### src/rtl/path_stack_if.sv
// path_stack_if: groups the controller-side and mover-side signals of the
// maze-path LIFO into one bundle.
//   Controller side: push, pop, dirIn -> stack;  empStck, full, overflow, depth <- stack
//   Mover side:      run, moveAck -> stack;      move, dirOut, runDone <- stack
// Modports: master (controller/mover/testbench), slave (path_stack).
interface path_stack_if #(
  parameter int AW = 8,
  parameter int DW = 2
);
  logic          push;
  logic          pop;
  logic [DW-1:0] dirIn;
  logic          run;
  logic          moveAck;
  logic          empStck;
  logic          full;
  logic          overflow;
  logic          move;
  logic [DW-1:0] dirOut;
  logic          runDone;
  logic [AW:0]   depth;

  modport master (
    output push, pop, dirIn, run, moveAck,
    input  empStck, full, overflow, move, dirOut, runDone, depth
  );

  modport slave (
    input  push, pop, dirIn, run, moveAck,
    output empStck, full, overflow, move, dirOut, runDone, depth
  );
endinterface

### src/rtl/path_stack.sv
// path_stack: LIFO store of the committed maze-search steps. While IDLE the
// controller pushes/pops 2-bit direction codes; a run request then replays
// the stored path bottom-to-top to the mover over a move/moveAck handshake,
// followed by a one-cycle runDone pulse. Contents and sp survive a replay.
// Ports:
//   clk  - rising-edge clock
//   rst  - asynchronous active-low reset
//   bus  - path_stack_if slave (push/pop/dirIn/run/moveAck in;
//          empStck/full/overflow/move/dirOut/runDone/depth out)
// Optional build macro PATH_STACK_PEEK_EN: in IDLE, dirOut shows the top
// entry combinationally (0 when empty); otherwise dirOut is 0 outside replay.
module path_stack #(
  parameter int DEPTH = 256,
  parameter int AW    = 8,
  parameter int DW    = 2
) (
  input  logic        clk,
  input  logic        rst,
  path_stack_if.slave bus
);

  typedef enum logic [1:0] {
    IDLE   = 2'd0,
    REPLAY = 2'd1,
    FINISH = 2'd2
  } state_e;

  state_e        state_q, state_d;
  logic [AW:0]   sp_q, sp_d;
  logic [AW-1:0] rd_ptr_q, rd_ptr_d;
  logic          overflow_q, overflow_d;
  logic          move_q, move_d;
  logic          run_done_q, run_done_d;
  logic [DW-1:0] dir_out_q, dir_out_d;

  logic [DW-1:0] mem_q [DEPTH];
  logic          mem_we_s;
  logic [AW-1:0] mem_waddr_s;

  logic          empty_s;
  logic          full_s;
  logic          last_s;
  logic [AW-1:0] top_idx_s;
  logic [AW-1:0] rd_next_s;

  assign empty_s   = (sp_q == {(AW+1){1'b0}});
  assign full_s    = (sp_q == (AW+1)'(DEPTH));
  // Low AW bits of sp wrap to DEPTH-1 when sp==DEPTH, which is exactly the top.
  assign top_idx_s = sp_q[AW-1:0] - {{(AW-1){1'b0}}, 1'b1};
  assign rd_next_s = rd_ptr_q + {{(AW-1){1'b0}}, 1'b1};
  assign last_s    = ({1'b0, rd_ptr_q} == (sp_q - {{AW{1'b0}}, 1'b1}));

  // Next-state, pointer and output computation for the stack and replay FSM.
  always_comb begin
    state_d     = state_q;
    sp_d        = sp_q;
    rd_ptr_d    = rd_ptr_q;
    overflow_d  = overflow_q;
    move_d      = move_q;
    run_done_d  = 1'b0;
    dir_out_d   = dir_out_q;
    mem_we_s    = 1'b0;
    mem_waddr_s = sp_q[AW-1:0];
    case (state_q)
      IDLE: begin
        move_d    = 1'b0;
        dir_out_d = {DW{1'b0}};
        if (bus.run) begin
          // run wins over any push/pop in the same cycle.
          if (!empty_s) begin
            state_d   = REPLAY;
            rd_ptr_d  = {AW{1'b0}};
            move_d    = 1'b1;
            dir_out_d = mem_q[{AW{1'b0}}];
          end else begin
            state_d    = FINISH;
            run_done_d = 1'b1;
          end
        end else if (bus.push && bus.pop && !empty_s) begin
          // Replace the top entry in place.
          mem_we_s    = 1'b1;
          mem_waddr_s = top_idx_s;
        end else if (bus.push) begin
          if (full_s) begin
            overflow_d = 1'b1;
          end else begin
            mem_we_s = 1'b1;
            sp_d     = sp_q + {{AW{1'b0}}, 1'b1};
          end
        end else if (bus.pop && !empty_s) begin
          sp_d = sp_q - {{AW{1'b0}}, 1'b1};
        end else begin
          sp_d = sp_q;
        end
      end
      REPLAY: begin
        if (bus.moveAck) begin
          if (last_s) begin
            state_d    = FINISH;
            move_d     = 1'b0;
            run_done_d = 1'b1;
            dir_out_d  = {DW{1'b0}};
          end else begin
            rd_ptr_d  = rd_next_s;
            dir_out_d = mem_q[rd_next_s];
          end
        end else begin
          move_d = 1'b1;
        end
      end
      FINISH: begin
        state_d   = IDLE;
        move_d    = 1'b0;
        dir_out_d = {DW{1'b0}};
      end
      default: begin
        state_d   = IDLE;
        move_d    = 1'b0;
        dir_out_d = {DW{1'b0}};
      end
    endcase
  end

  // FSM state, pointers and registered outputs.
  always_ff @(posedge clk or negedge rst) begin
    if (!rst) begin
      state_q    <= IDLE;
      sp_q       <= {(AW+1){1'b0}};
      rd_ptr_q   <= {AW{1'b0}};
      overflow_q <= 1'b0;
      move_q     <= 1'b0;
      run_done_q <= 1'b0;
      dir_out_q  <= {DW{1'b0}};
    end else begin
      state_q    <= state_d;
      sp_q       <= sp_d;
      rd_ptr_q   <= rd_ptr_d;
      overflow_q <= overflow_d;
      move_q     <= move_d;
      run_done_q <= run_done_d;
      dir_out_q  <= dir_out_d;
    end
  end

  // Path storage; contents are don't-care after reset so no reset is needed.
  always_ff @(posedge clk) begin
    if (mem_we_s) begin
      mem_q[mem_waddr_s] <= bus.dirIn;
    end
  end

  assign bus.empStck  = empty_s;
  assign bus.full     = full_s;
  assign bus.overflow = overflow_q;
  assign bus.move     = move_q;
  assign bus.runDone  = run_done_q;
  assign bus.depth    = sp_q;

`ifdef PATH_STACK_PEEK_EN
  logic [DW-1:0] peek_s;
  assign peek_s     = empty_s ? {DW{1'b0}} : mem_q[top_idx_s];
  assign bus.dirOut = (state_q == IDLE) ? peek_s : dir_out_q;
`else
  assign bus.dirOut = dir_out_q;
`endif

endmodule

### src/flat_wrapper.sv
// flat-port wrapper written by rule: the top's interface ports become plain ports
module path_stack_flat 
#(
  parameter int DEPTH = 256,
  parameter int AW    = 8,
  parameter int DW    = 2
)
  (clk, rst, bus_push, bus_pop, bus_dirIn, bus_run, bus_moveAck, bus_empStck, bus_full, bus_overflow, bus_move, bus_dirOut, bus_runDone, bus_depth);
  path_stack_if #(.AW(AW), .DW(DW)) bus_i ();
  input  logic clk;
  input  logic rst;
  input wire logic [$bits(bus_i.push)-1:0] bus_push;
  input wire logic [$bits(bus_i.pop)-1:0] bus_pop;
  input wire logic [$bits(bus_i.dirIn)-1:0] bus_dirIn;
  input wire logic [$bits(bus_i.run)-1:0] bus_run;
  input wire logic [$bits(bus_i.moveAck)-1:0] bus_moveAck;
  output wire logic [$bits(bus_i.empStck)-1:0] bus_empStck;
  output wire logic [$bits(bus_i.full)-1:0] bus_full;
  output wire logic [$bits(bus_i.overflow)-1:0] bus_overflow;
  output wire logic [$bits(bus_i.move)-1:0] bus_move;
  output wire logic [$bits(bus_i.dirOut)-1:0] bus_dirOut;
  output wire logic [$bits(bus_i.runDone)-1:0] bus_runDone;
  output wire logic [$bits(bus_i.depth)-1:0] bus_depth;
  assign bus_i.push = bus_push;
  assign bus_i.pop = bus_pop;
  assign bus_i.dirIn = bus_dirIn;
  assign bus_i.run = bus_run;
  assign bus_i.moveAck = bus_moveAck;
  assign bus_empStck = bus_i.empStck;
  assign bus_full = bus_i.full;
  assign bus_overflow = bus_i.overflow;
  assign bus_move = bus_i.move;
  assign bus_dirOut = bus_i.dirOut;
  assign bus_runDone = bus_i.runDone;
  assign bus_depth = bus_i.depth;
  path_stack #(.DEPTH(DEPTH), .AW(AW), .DW(DW)) u_core (.clk(clk), .rst(rst), .bus(bus_i));
endmodule
### config.mk
export PLATFORM = ihp-sg13g2
export DESIGN_NAME = path_stack_flat
export DESIGN_NICKNAME = d
export VERILOG_FILES = /design/src/rtl/path_stack_if.sv /design/src/rtl/path_stack.sv /design/src/flat_wrapper.sv
export SDC_FILE = /design/constraint.sdc
export NUM_CORES = 1
export LEC_CHECK = 0
export ABC_CLOCK_PERIOD_IN_PS = 4270
export BUFFER_PORTS_ARGS = -buffer_cell sg13g2_buf_2
export CAP_MARGIN = 20
export CORE_MARGIN = 20
export CORE_UTILIZATION = 55
export DETAILED_ROUTE_END_ITERATION = 12
export PLACE_DENSITY = 0.7
export SLEW_MARGIN = 20
export SYNTH_ARGS = -nofsm -noshare
export SYNTH_HDL_FRONTEND = slang
export SYNTH_SLANG_ARGS = --single-unit
### constraint.sdc
create_clock -name clk -period 4.27 [get_ports clk]
set_input_delay 0.854 -clock clk [delete_from_list [all_inputs] [get_ports clk]]
set_output_delay 0.854 -clock clk [all_outputs]
set_load 0.03 [all_outputs]
==> results_dict.tcl, run 1 <==
set metrics [dict create \
    route.vias.total 18393 \
    drv_cap 0 \
    status "finished with violations" \
    most_common_flop_cell_mapped_by_yosys "dfrbpq_1" \
    clkTransAtPathRegs_ns 0.03 \
    clock-root-buffer "buf_16" \
    antenna_violations_before_repair 0 \
    grt_use_total_pct 11.55 \
    synth-warning-count 1 \
    areaGrowthSynthToFinish_pct 13.65 \
    antenna-diode-count 0 \
    timing.critical_path.fanout_max 8 \
    timing.setup.critical_path_class "reg -> reg" \
    path_buf_inv 4 \
    route.antenna.remaining_nets 0 \
    clock_skew_ns 0.01508 \
    setup.worst_path.end_class "flop" \
    drt_pass1_iterations 5 \
    data_required_time_of_the_worst_path_ns 4.49 \
    globalplace.congestion 0.4849 \
    placementRows 79 \
    wl_metal3_um 47980 \
    maximum_number_of_pins_on_one_net_before_global_route_repair 17 \
    number_of_cts_inserted_buffers 84 \
    most_numerous_cell_in_the_yosys_netlist "mux2_1" \
    routed_wire_length_per_instance_um 36.60 \
    cts.hold.buffers_added 0 \
    achievable-frequency_ghz 0.3372 \
    crit_path_max_incr_delay_ns 0.45 \
    share_of_cells_above_drive_strength_1_pct 13.73 \
    tightest_slew_ns 0.8142 \
    synth.area.top_cells "dfrbpq_1 52%, mux2_1 20%, mux4_1 5.8%, nor2_2 3.6%, nand2_2 1.7%" \
    grt_pass1_wl_um 154700 \
    filler_cell_count 4212 \
    die_height_um 344.2 \
    min_delay_path_depth 1 \
    layout.nets 2873 \
    synthesis.instances 2248 \
    finalMaxSlewViolations 0 \
    floorplan.die_area_mm2 0.1185 \
    ir_drop_v 0.005859 \
    synth_cell_type_count 43 \
    syn-cell-area_mm2 0.05091 \
    cts_num_sinks 536 \
    drv_fanout 1 \
    critical_path_depth 13 \
    relSlewSlack_pct 67.53 \
    synth_top_area_share_pct 51.58 \
    dieWidth_um 344.2 \
    yosys_register_bits 536 \
    hold_path.class "reg -> reg" \
    worstPathArrival_ns 3.19 \
    cts_tree "built" \
    setup-tns-final_ns 0 \
    final_clock_period_utilization_by_the_worst_path_pct 69.45 \
    post_cts_resized 0 \
    leakage_power_nw 2418 \
    drcViolationCount 0 \
    taps 0 \
    detailedRoute.firstIterationViolations 1085 \
    global_route.overflow_total 0 \
    post_drt_via_cell_ratio 6.395 \
    insertion_delay_ns 0.34 \
    setup-violations-final 0 \
    input_output_buffers 23 \
    metal4WireLength_um 4481 \
    initial_utilization_pct 56.11 \
    clockBufferDepth 3 \
    number_of_global_route_vias_before_repair 19428 \
    ys_seq_area_share_pct 51.58 \
    worst_r2r_path_depth 13 \
    cts_htree_levels 4 \
    fp.coreArea_mm2 0.09073 \
    violated_checks "max-fanout violations" \
    crit_chain "buf_1 > buf_2 > buf_1 > nor2b_1 > buf_1 > a22oi_1 > nand2b_1 > nand3_1 > nand4_1 > o21ai_1 > nand3_1 > nand3_1 > a21o_1" \
    metal2_length_um 52730 \
    final_core_util_pct 63.77 \
    drt-total-wl_um 105300 \
    pin_count 24 \
    min_period_ns 2.966 \
    crit_slowest_cell "nor2b_1" \
    dr_top_layer "Metal5" \
    cp_delay_by_family_top "simple AND/OR/NAND/NOR gates" \
    post-cts-setup-buffer-count 0 \
    startpoint_kind_of_the_worst_setup_timing_path "flop" \
    synth_top_cell_by_area "dfrbpq_1" \
    power_density_mw_per_mm2 266.5 \
    ys_top_cells_by_count "571 x mux2_1, 536 x dfrbpq_1, 170 x nor2_2" \
    unrepaired_setup_endpoints_after_global_routing "false" \
    hpwlAfterDp_um 78280 \
    final_hold_viol_count 0 \
    post_syn_area_per_cell_um2 22.65 \
]
==> power breakdown <==
group | switching (mW) | internal [mW]
clock network | 1.58 | 3.29
logic | 2.00 | 1.41
registers | 0.111 | 7.03
total | 3.69 | 11.7
==> through the flow <==
stage / cells / instance area, µm² / setup slack (ns) / hold slack (ns) / power [mW]
6_report: 2876 / 57860 / 1.304 / 0.2784 / 15.42
5_1_grt: 2876 / 57860 / 1.096 / 0.2894 / 15.84
4_1_cts: 2876 / 57860 / 1.340 / 0.2821 / 15.40
3_5_place_dp: 2779 / 53460 / 1.014 / 0.2753 / 10.55
3_3_place_gp: 2779 / 53460 / 1.053 / 0.2764 / 10.52
2_1_floorplan: 2759 / 54620 / 2.033 / 0.2902 / 9.731
==> worst paths after layout <==
path / startpoint / end / slack (ns)
min in group asynchronous: rst / u_core.bus.depth[8]$_DFFE_PN0P_ / 0.73
max reg2reg: u_core.rd_ptr_q[2]$_DFFE_PN0P_ / u_core.bus.dirOut[1]$_DFFE_PN0P_ / 1.30
min: u_core.bus.overflow$_DFFE_PN0P_ / u_core.bus.overflow$_DFFE_PN0P_ / 0.28
max: u_core.rd_ptr_q[2]$_DFFE_PN0P_ / u_core.bus.dirOut[1]$_DFFE_PN0P_ / 1.30
max in group asynchronous: rst / u_core.rd_ptr_q[3]$_DFFE_PN0P_ / 3.05
min reg2reg: u_core.bus.overflow$_DFFE_PN0P_ / u_core.bus.overflow$_DFFE_PN0P_ / 0.28
==> metal layers <==
metal / vias up / GRT usage, %
Metal1: 9189 / -
Metal2: 8685 / 27.07
Metal3: 513 / 19.27
Metal4: 6 / 0.6589
Metal5: - / 0
==> logic make-up (layout without fill, tap and decap cells) <==
group / after synthesis / in the layout / share of synthesized area [%]
other cells: 1 / 512 / 0.01426
flops: 536 / 536 / 51.58
xor+xnor: 25 / 25 / 0.7128
mux: 649 / 649 / 26.19
simple gates: 616 / 616 / 11.60
buf+inv: 248 / 365 / 6.177
compound gates: 173 / 173 / 3.731
==> cell type report <==
cell class	instances	area (µm²)	area share [%]
clock buffer	97	4400	7.605
tie	512	3716	6.422
inverter	12	65.32	0.1129
multi-input combinational	1463	21500	37.16
timing repair buffer	256	1918	3.315
sequential	536	26260	45.38
==> flip-flops by register name, summed over array words and instances (netlist names) <==
register and flops:
u_core.bus.depth 9, u_core.bus.dirOut 2, u_core.bus.move 1, u_core.bus.overflow 1
u_core.bus.runDone 1, u_core.mem_q 512, u_core.rd_ptr_q 8, u_core.state_q 2
==> placed cells by master, fill, tap and decap left out, types with 14 or more instances in the layout <==
| cell | n |
|---|---|
| a21o_1 | 14 |
| mux2_1 | 571 |
| nand3_1 | 53 |
| xnor2_1 | 17 |
| buf_16 | 97 |
| dfrbpq_1 | 536 |
| o21ai_1 | 29 |
| buf_2 | 33 |
| nand2_1 | 106 |
| nand2_2 | 78 |
| tiehi | 512 |
| buf_1 | 223 |
| nor3_1 | 17 |
| a221oi_1 | 29 |
| mux4_1 | 78 |
| nand4_1 | 17 |
| a22oi_1 | 59 |
| nor2_1 | 69 |
| a21oi_1 | 39 |
| nand2b_1 | 24 |
| nor2_2 | 170 |
| or2_1 | 24 |
Note: power is estimated with default switching activity, not from simulation.
==> run 2: changes to the inputs <==
Settings changed: ABC_AREA set to 1, ABC_CLOCK_PERIOD_IN_PS 4270 to 2700, PLACE_DENSITY 0.7 to 0.73.
Clock period 4.27 ns to 2.7 ns, I/O delays scaled along.
==> results_dict.tcl, run 2 <==
set metrics [dict create \
    detailedRoute.firstIterationViolations 1379 \
    drt-total-wl_um 109000 \
    layout.cells.non_filler 4036 \
    global_route.overflow_total 0 \
    cp_delay_by_family_top "simple AND/OR/NAND/NOR gates" \
    yosys_register_bits 536 \
    metal2_length_um 54080 \
    drcViolationCount 0 \
    drv_fanout 1 \
    status "finished with violations" \
    tightest_slew_ns 0.4252 \
    largest_reg_flops 512 \
    grt_use_total_pct 11.99 \
    synth_cell_type_count 28 \
    metal4WireLength_um 4674 \
    placementRows 79 \
    ys_seq_area_share_pct 52.37 \
    ys_top_cells_by_count "964 x nand2_1, 593 x o21ai_1, 536 x dfrbpq_1" \
    place_worst_setup_slack_ns 0.04437 \
    taps 0 \
    antenna_violations_before_repair 0 \
    synth_top_area_share_pct 52.37 \
    die_height_um 341.9 \
    startpoint_kind_of_the_worst_setup_timing_path "flop" \
    input_output_buffers 23 \
    maximum_number_of_pins_on_one_net_before_global_route_repair 17 \
    synth_top_cell_by_area "dfrbpq_1" \
    power.share.combinational_pct 22.2 \
    ir_drop_v 0.01158 \
    grt_pass1_wl_um 163300 \
    most_numerous_cell_in_the_yosys_netlist "nand2_1" \
    drv_cap 0 \
    worstPathArrival_ns 2.81 \
    routed_wire_length_per_instance_um 27.00 \
    setup.worst_path.end_class "flop" \
    clock-root-buffer "buf_16" \
    layout.cells.most_common_list "963 x nand2_1, 593 x o21ai_1, 536 x dfrbpq_1" \
    timing.critical_path.fanout_max 7 \
    finalMaxSlewViolations 0 \
    final_hold_viol_count 0 \
    number_of_cts_inserted_buffers 84 \
    power_density_mw_per_mm2 423.8 \
    route.vias.total 23615 \
    synthesis.instances 3289 \
    route.antenna.remaining_nets 0 \
    min_period_ns 2.594 \
    fp.coreArea_mm2 0.09002 \
    regMostFlops "u_core.mem_q" \
    violated_checks "max-fanout violations" \
    data_required_time_of_the_worst_path_ns 2.91 \
    clock_skew_ns 0.01402 \
    initial_utilization_pct 55.70 \
    p_sw_mw 6.647 \
    wl_metal3_um 50180 \
    insertion_delay_ns 0.34 \
    power.share.switching_pct 26.55 \
    hold_path.class "reg -> reg" \
    dieWidth_um 341.9 \
    hpwlAfterDp_um 81310 \
    path_buf_inv 3 \
    syn-cell-area_mm2 0.05014 \
    number_of_global_route_vias_before_repair 22836 \
    setup-tns-final_ns 0 \
    placed_cells_incl_taps 3939 \
    post_syn_area_per_cell_um2 15.24 \
    sequentialPowerShare_pct 47.0 \
    crit_slowest_cell "xnor2_1" \
    most_frequent_standard_cell_in_the_layout_excluding_fill_and_tap_cells "nand2_1" \
    synth.area.top_cells "dfrbpq_1 52%, nand2_1 14%, o21ai_1 11%, nand2_2 5.5%, nand3_1 2.8%" \
    timing.setup.critical_path_class "reg -> reg" \
    areaGrowthSynthToFinish_pct 17.84 \
    clockPowerShare_pct 30.8 \
    synth-warning-count 1 \
    layout.nets 4033 \
    antenna-diode-count 0 \
    leakage_power_nw 2254 \
    pin_count 24 \
    clkTransAtPathRegs_ns 0.02 \
    clockBufferDepth 3 \
    cts_tree "built" \
    final_clock_period_utilization_by_the_worst_path_pct 96.06 \
    crit_path_max_incr_delay_ns 0.37 \
    drt_pass1_iterations 4 \
    globalplace.congestion 0.4704 \
    cts.hold.buffers_added 0 \
    cp_common_cell "nand3_1" \
    setup-violations-final 0 \
    post_drt_via_cell_ratio 5.851 \
    cts_htree_levels 4 \
    relSlewSlack_pct 83.04 \
    most_common_flop_cell_mapped_by_yosys "dfrbpq_1" \
    floorplan.die_area_mm2 0.1169 \
    crit_chain "nand3_1 > xnor2_1 > inv_1 > buf_2 > buf_2 > a21oi_1 > nand2b_1 > nand2_1 > nand2_1 > nand3_1 > nand3_1 > nand3_1 > nand3_1 > a21oi_1" \
    share_of_cells_above_drive_strength_1_pct 12.69 \
    cts_num_sinks 536 \
    setup_slack_ns 0.1064 \
    filler_cell_count 4520 \
    unrepaired_setup_endpoints_after_global_routing "false" \
    achievable-frequency_ghz 0.3856 \
    p_int_mw 18.39 \
]
==> run 2: cell families (layout without fill, tap and decap cells) <==
kind of cell	count (synthesis)	count (layout)	synth area share, %
AO/OA/AOI/OAI	740	740	13.66
flip-flops	536	536	52.37
other	1	512	0.01448
XOR/XNOR	21	21	0.6080
buffers and inverters	356	592	6.691
AND/OR/NAND/NOR	1635	1635	26.65
==> run 2: layout make-up <==
class	count	area (µm²)	area share, %
sequential	536	26260	44.44
multi-input combinational	2396	20530	34.74
clock buffer	97	4400	7.447
tie	512	3716	6.289
timing repair buffer	374	3520	5.957
inverter	121	665.9	1.127
==> run 2: worst paths after layout <==
check / startpoint / to / slack [ns] / cells past startpoint
worst max-delay path: u_core.rd_ptr_q[0]$_DFFE_PN0P_ / u_core.bus.dirOut[0]$_DFFE_PN0P_ / 0.11 / 14
max in group asynchronous: rst / u_core.rd_ptr_q[5]$_DFFE_PN0P_ / 1.76 / 3
worst max register to register: u_core.rd_ptr_q[0]$_DFFE_PN0P_ / u_core.bus.dirOut[0]$_DFFE_PN0P_ / 0.11 / 14
min in group asynchronous: rst / u_core.bus.depth[8]$_DFFE_PN0P_ / 0.38 / 1
worst min register to register: u_core.bus.overflow$_DFFE_PN0P_ / u_core.bus.overflow$_DFFE_PN0P_ / 0.28 / 1
worst min-delay path: u_core.bus.overflow$_DFFE_PN0P_ / u_core.bus.overflow$_DFFE_PN0P_ / 0.28 / 1
==> run 2: what timing repair did <==
action	CTS	global route
resized for setup	0	4
endpoints found under the setup margin	0	2
setup buffers	0	0
==> run 2: metal layers <==
layer,GRT usage [%],part of all wire [%],up-vias
Metal2,28.43,50,10791
Metal1,-,-,12116
Metal5,0,0.039,-
Metal3,20.10,46,702
Metal4,0.2389,4.3,6
==> run 2: power by group through the flow <==
stage / Clock (mW) / Combinational (mW) / Sequential, mW
global placement: 0 / 5.42 / 11.8
floorplan: 0 / 3.31 / 11.8
CTS: 7.73 / 5.48 / 11.8
global route: 8.01 / 6.08 / 11.8
detailed placement: 0 / 5.45 / 11.9
finish: 7.72 / 5.56 / 11.8
==> run 2: per-stage QoR <==
| step | instance area (µm²) | power, mW | hold slack [ns] | util (%) |
|---|---|---|---|---|
| 3_5_place_dp | 54680 | 17.30 | 0.2791 | 60.74 |
| 4_1_cts | 59080 | 24.98 | 0.2867 | 65.63 |
| 5_1_grt | 59090 | 25.88 | 0.2991 | 65.64 |
| 3_3_place_gp | 54680 | 17.26 | 0.2716 | 60.74 |
| 2_1_floorplan | 53850 | 15.13 | 0.2657 | - |
| 6_report | 59090 | 25.04 | 0.2845 | 65.64 |
==> run 3: changes to the inputs <==
Settings changed: CELL_PAD_IN_SITES_DETAIL_PLACEMENT set to 1, CELL_PAD_IN_SITES_GLOBAL_PLACEMENT set to 1, CORE_UTILIZATION 55 to 45, PLACE_DENSITY 0.73 to 0.74.
==> results_dict.tcl, run 3 (synthesized netlist as in run 2, its figures left out) <==
set metrics [dict create \
    status "finished with violations" \
    violated_checks "max-fanout violations" \
    hpwlAfterDp_um 96250 \
    sequentialPowerShare_pct 46.2 \
    drv_cap 0 \
    crit_chain "nor2_2 > nand3_1 > nand2b_2 > nor2_2 > nand2_2 > nor2_2 > nand2_2 > nand3_1 > buf_2 > xnor2_1 > inv_1 > nand3_1 > nor2_1 > buf_8 > nand2_2 > o21ai_1" \
    achievable-frequency_ghz 0.3937 \
    routed_wire_length_per_instance_um 31.87 \
    detailedRoute.firstIterationViolations 1342 \
    drt-total-wl_um 128800 \
    layout.nets 4037 \
    power.share.switching_pct 27.72 \
    timing.setup.critical_path_class "reg -> reg" \
    die_height_um 373.8 \
    critical_path_depth 16 \
    initial_utilization_pct 45.70 \
    relSlewSlack_pct 81.71 \
    taps 0 \
    antenna_violations_before_repair 0 \
    filler_cell_count 7496 \
    globalplace.congestion 0.4567 \
    floorplan.die_area_mm2 0.1397 \
    power.share.combinational_pct 23.2 \
    fp.coreArea_mm2 0.1097 \
    antenna-diode-count 0 \
    grt_pass1_wl_um 190500 \
    path_buf_inv 3 \
    data_required_time_of_the_worst_path_ns 2.91 \
    clock-root-buffer "buf_16" \
    drt_pass1_iterations 5 \
    largest_reg_flops 512 \
    setup-violations-final 0 \
    cp_delay_by_family_top "simple AND/OR/NAND/NOR gates" \
    setup.worst_path.end_class "flop" \
    regMostFlops "u_core.mem_q" \
    min_delay_path_depth 1 \
    clkTransAtPathRegs_ns 0.02 \
    cts_num_sinks 536 \
    layout.cells.non_filler 4040 \
    crit_slowest_cell "nor2_1" \
    final_hold_viol_count 0 \
    number_of_global_route_vias_before_repair 24943 \
    crit_path_max_incr_delay_ns 0.34 \
    post_drt_via_cell_ratio 6.019 \
    clock_skew_ns 0.008406 \
    timing.critical_path.fanout_max 7 \
    route.vias.total 24316 \
    pin_count 24 \
    setup-tns-final_ns 0 \
    number_of_cts_inserted_buffers 84 \
    worstPathArrival_ns 2.75 \
    global_route.overflow_total 0 \
    leakage_power_nw 3064 \
    hold_path.class "reg -> reg" \
    layout.cells.most_common_list "962 x nand2_1, 593 x o21ai_1, 536 x dfrbpq_1" \
    clockBufferDepth 3 \
    grt_use_total_pct 11.89 \
    p_int_mw 18.41 \
    drv_fanout 1 \
    insertion_delay_ns 0.34 \
    min_period_ns 2.540 \
    input_output_buffers 23 \
    power_density_mw_per_mm2 430.8 \
    cts_htree_levels 4 \
    clockPowerShare_pct 30.5 \
    ir_drop_v 0.01912 \
    route.antenna.remaining_nets 0 \
    cts.hold.buffers_added 0 \
    most_frequent_standard_cell_in_the_layout_excluding_fill_and_tap_cells "nand2_1" \
    cts_tree "built" \
    finalMaxSlewViolations 0 \
    final_clock_period_utilization_by_the_worst_path_pct 94.08 \
    placed_cells_incl_taps 3932 \
    share_of_cells_above_drive_strength_1_pct 13.12 \
    dieWidth_um 373.8 \
    areaGrowthSynthToFinish_pct 17.93 \
    p_sw_mw 7.061 \
    startpoint_kind_of_the_worst_setup_timing_path "flop" \
    drcViolationCount 0 \
    worst_r2r_path_depth 16 \
    maximum_number_of_pins_on_one_net_before_global_route_repair 17 \
    tightest_slew_ns 0.4585 \
    final_core_util_pct 53.90 \
    placementRows 87 \
]
==> run 3: path summary, 6_finish.rpt <==
| check | from | end | slack (ns) |
|---|---|---|---|
| min | u_core.bus.overflow$_DFFE_PN0P_ | u_core.bus.overflow$_DFFE_PN0P_ | 0.28 |
| max in group asynchronous | rst | u_core.rd_ptr_q[0]$_DFFE_PN0P_ | 1.77 |
| max | u_core.bus.depth[1]$_DFFE_PN0P_ | u_core.mem_q[10][0]$_DFFE_PP_ | 0.16 |
| min in group asynchronous | rst | u_core.bus.depth[8]$_DFFE_PN0P_ | 0.39 |
| min reg2reg | u_core.bus.overflow$_DFFE_PN0P_ | u_core.bus.overflow$_DFFE_PN0P_ | 0.28 |
| max reg2reg | u_core.bus.depth[1]$_DFFE_PN0P_ | u_core.mem_q[10][0]$_DFFE_PP_ | 0.16 |
==> run 3: timing repair <==
action                     CTS  global route
gates resized for setup      0            13
setup endpoints to repair    0           189
setup buffers                0            11
==> run 3: power by group through the flow <==
stage / clock network (mW) / registers [mW] / logic [mW]
6_report: 7.78 / 11.8 / 5.92
3_3_place_gp: 0 / 11.8 / 5.70
2_1_floorplan: 0 / 11.8 / 3.31
5_1_grt: 8.11 / 11.8 / 6.46
4_1_cts: 7.81 / 11.8 / 5.83
3_5_place_dp: 0 / 11.9 / 5.79
==> run 3: final cells by class <==
| type | count | area, µm² | share of cell area, % |
|---|---|---|---|
| multi-input combinational | 2396 | 20540 | 34.74 |
| timing repair buffer | 378 | 3547 | 5.999 |
| inverter | 121 | 664.1 | 1.123 |
| sequential | 536 | 26260 | 44.41 |
| clock buffer | 97 | 4400 | 7.441 |
| tie | 512 | 3716 | 6.284 |
==> run 3: routing by layer <==
| layer | track usage (%) | wire length (µm) | up-vias | share of wire (%) |
|---|---|---|---|---|
| Metal1 | - | - | 12150 | - |
| Metal5 | 0 | 36 | - | 0.028 |
| Metal2 | 29.06 | 67420 | 11614 | 52 |
| Metal3 | 19.22 | 57020 | 550 | 44 |
| Metal4 | 0.2113 | 4283 | 2 | 3.3 |
==> run 3: worst reg2reg max path: stages (launching register included) <==
cell      delay (ns)
dfrbpq_1        0.25
nor2_2          0.15
nand3_1         0.12
nand2b_2        0.14
nor2_2          0.06
nand2_2         0.07
nor2_2          0.07
nand2_2         0.05
nand3_1         0.05
buf_2           0.12
xnor2_1         0.16
inv_1           0.09
nand3_1         0.31
nor2_1          0.34
buf_8           0.19
nand2_2         0.11
o21ai_1         0.11
==> run 3: through the flow <==
| stage | total power, mW | setup WS (ns) | instance area [µm²] | hold slack [ns] |
|---|---|---|---|---|
| after floorplan | 15.13 | 0.6234 | 53850 | 0.2657 |
| after global placement | 17.54 | 0.04368 | 54550 | 0.2749 |
| after detailed placement | 17.65 | -0.0008136 | 54550 | 0.2756 |
| after CTS | 25.42 | 0.04173 | 58950 | 0.2838 |
| after global routing | 26.39 | -0.005218 | 59130 | 0.2983 |
| final | 25.47 | 0.1599 | 59130 | 0.2809 |
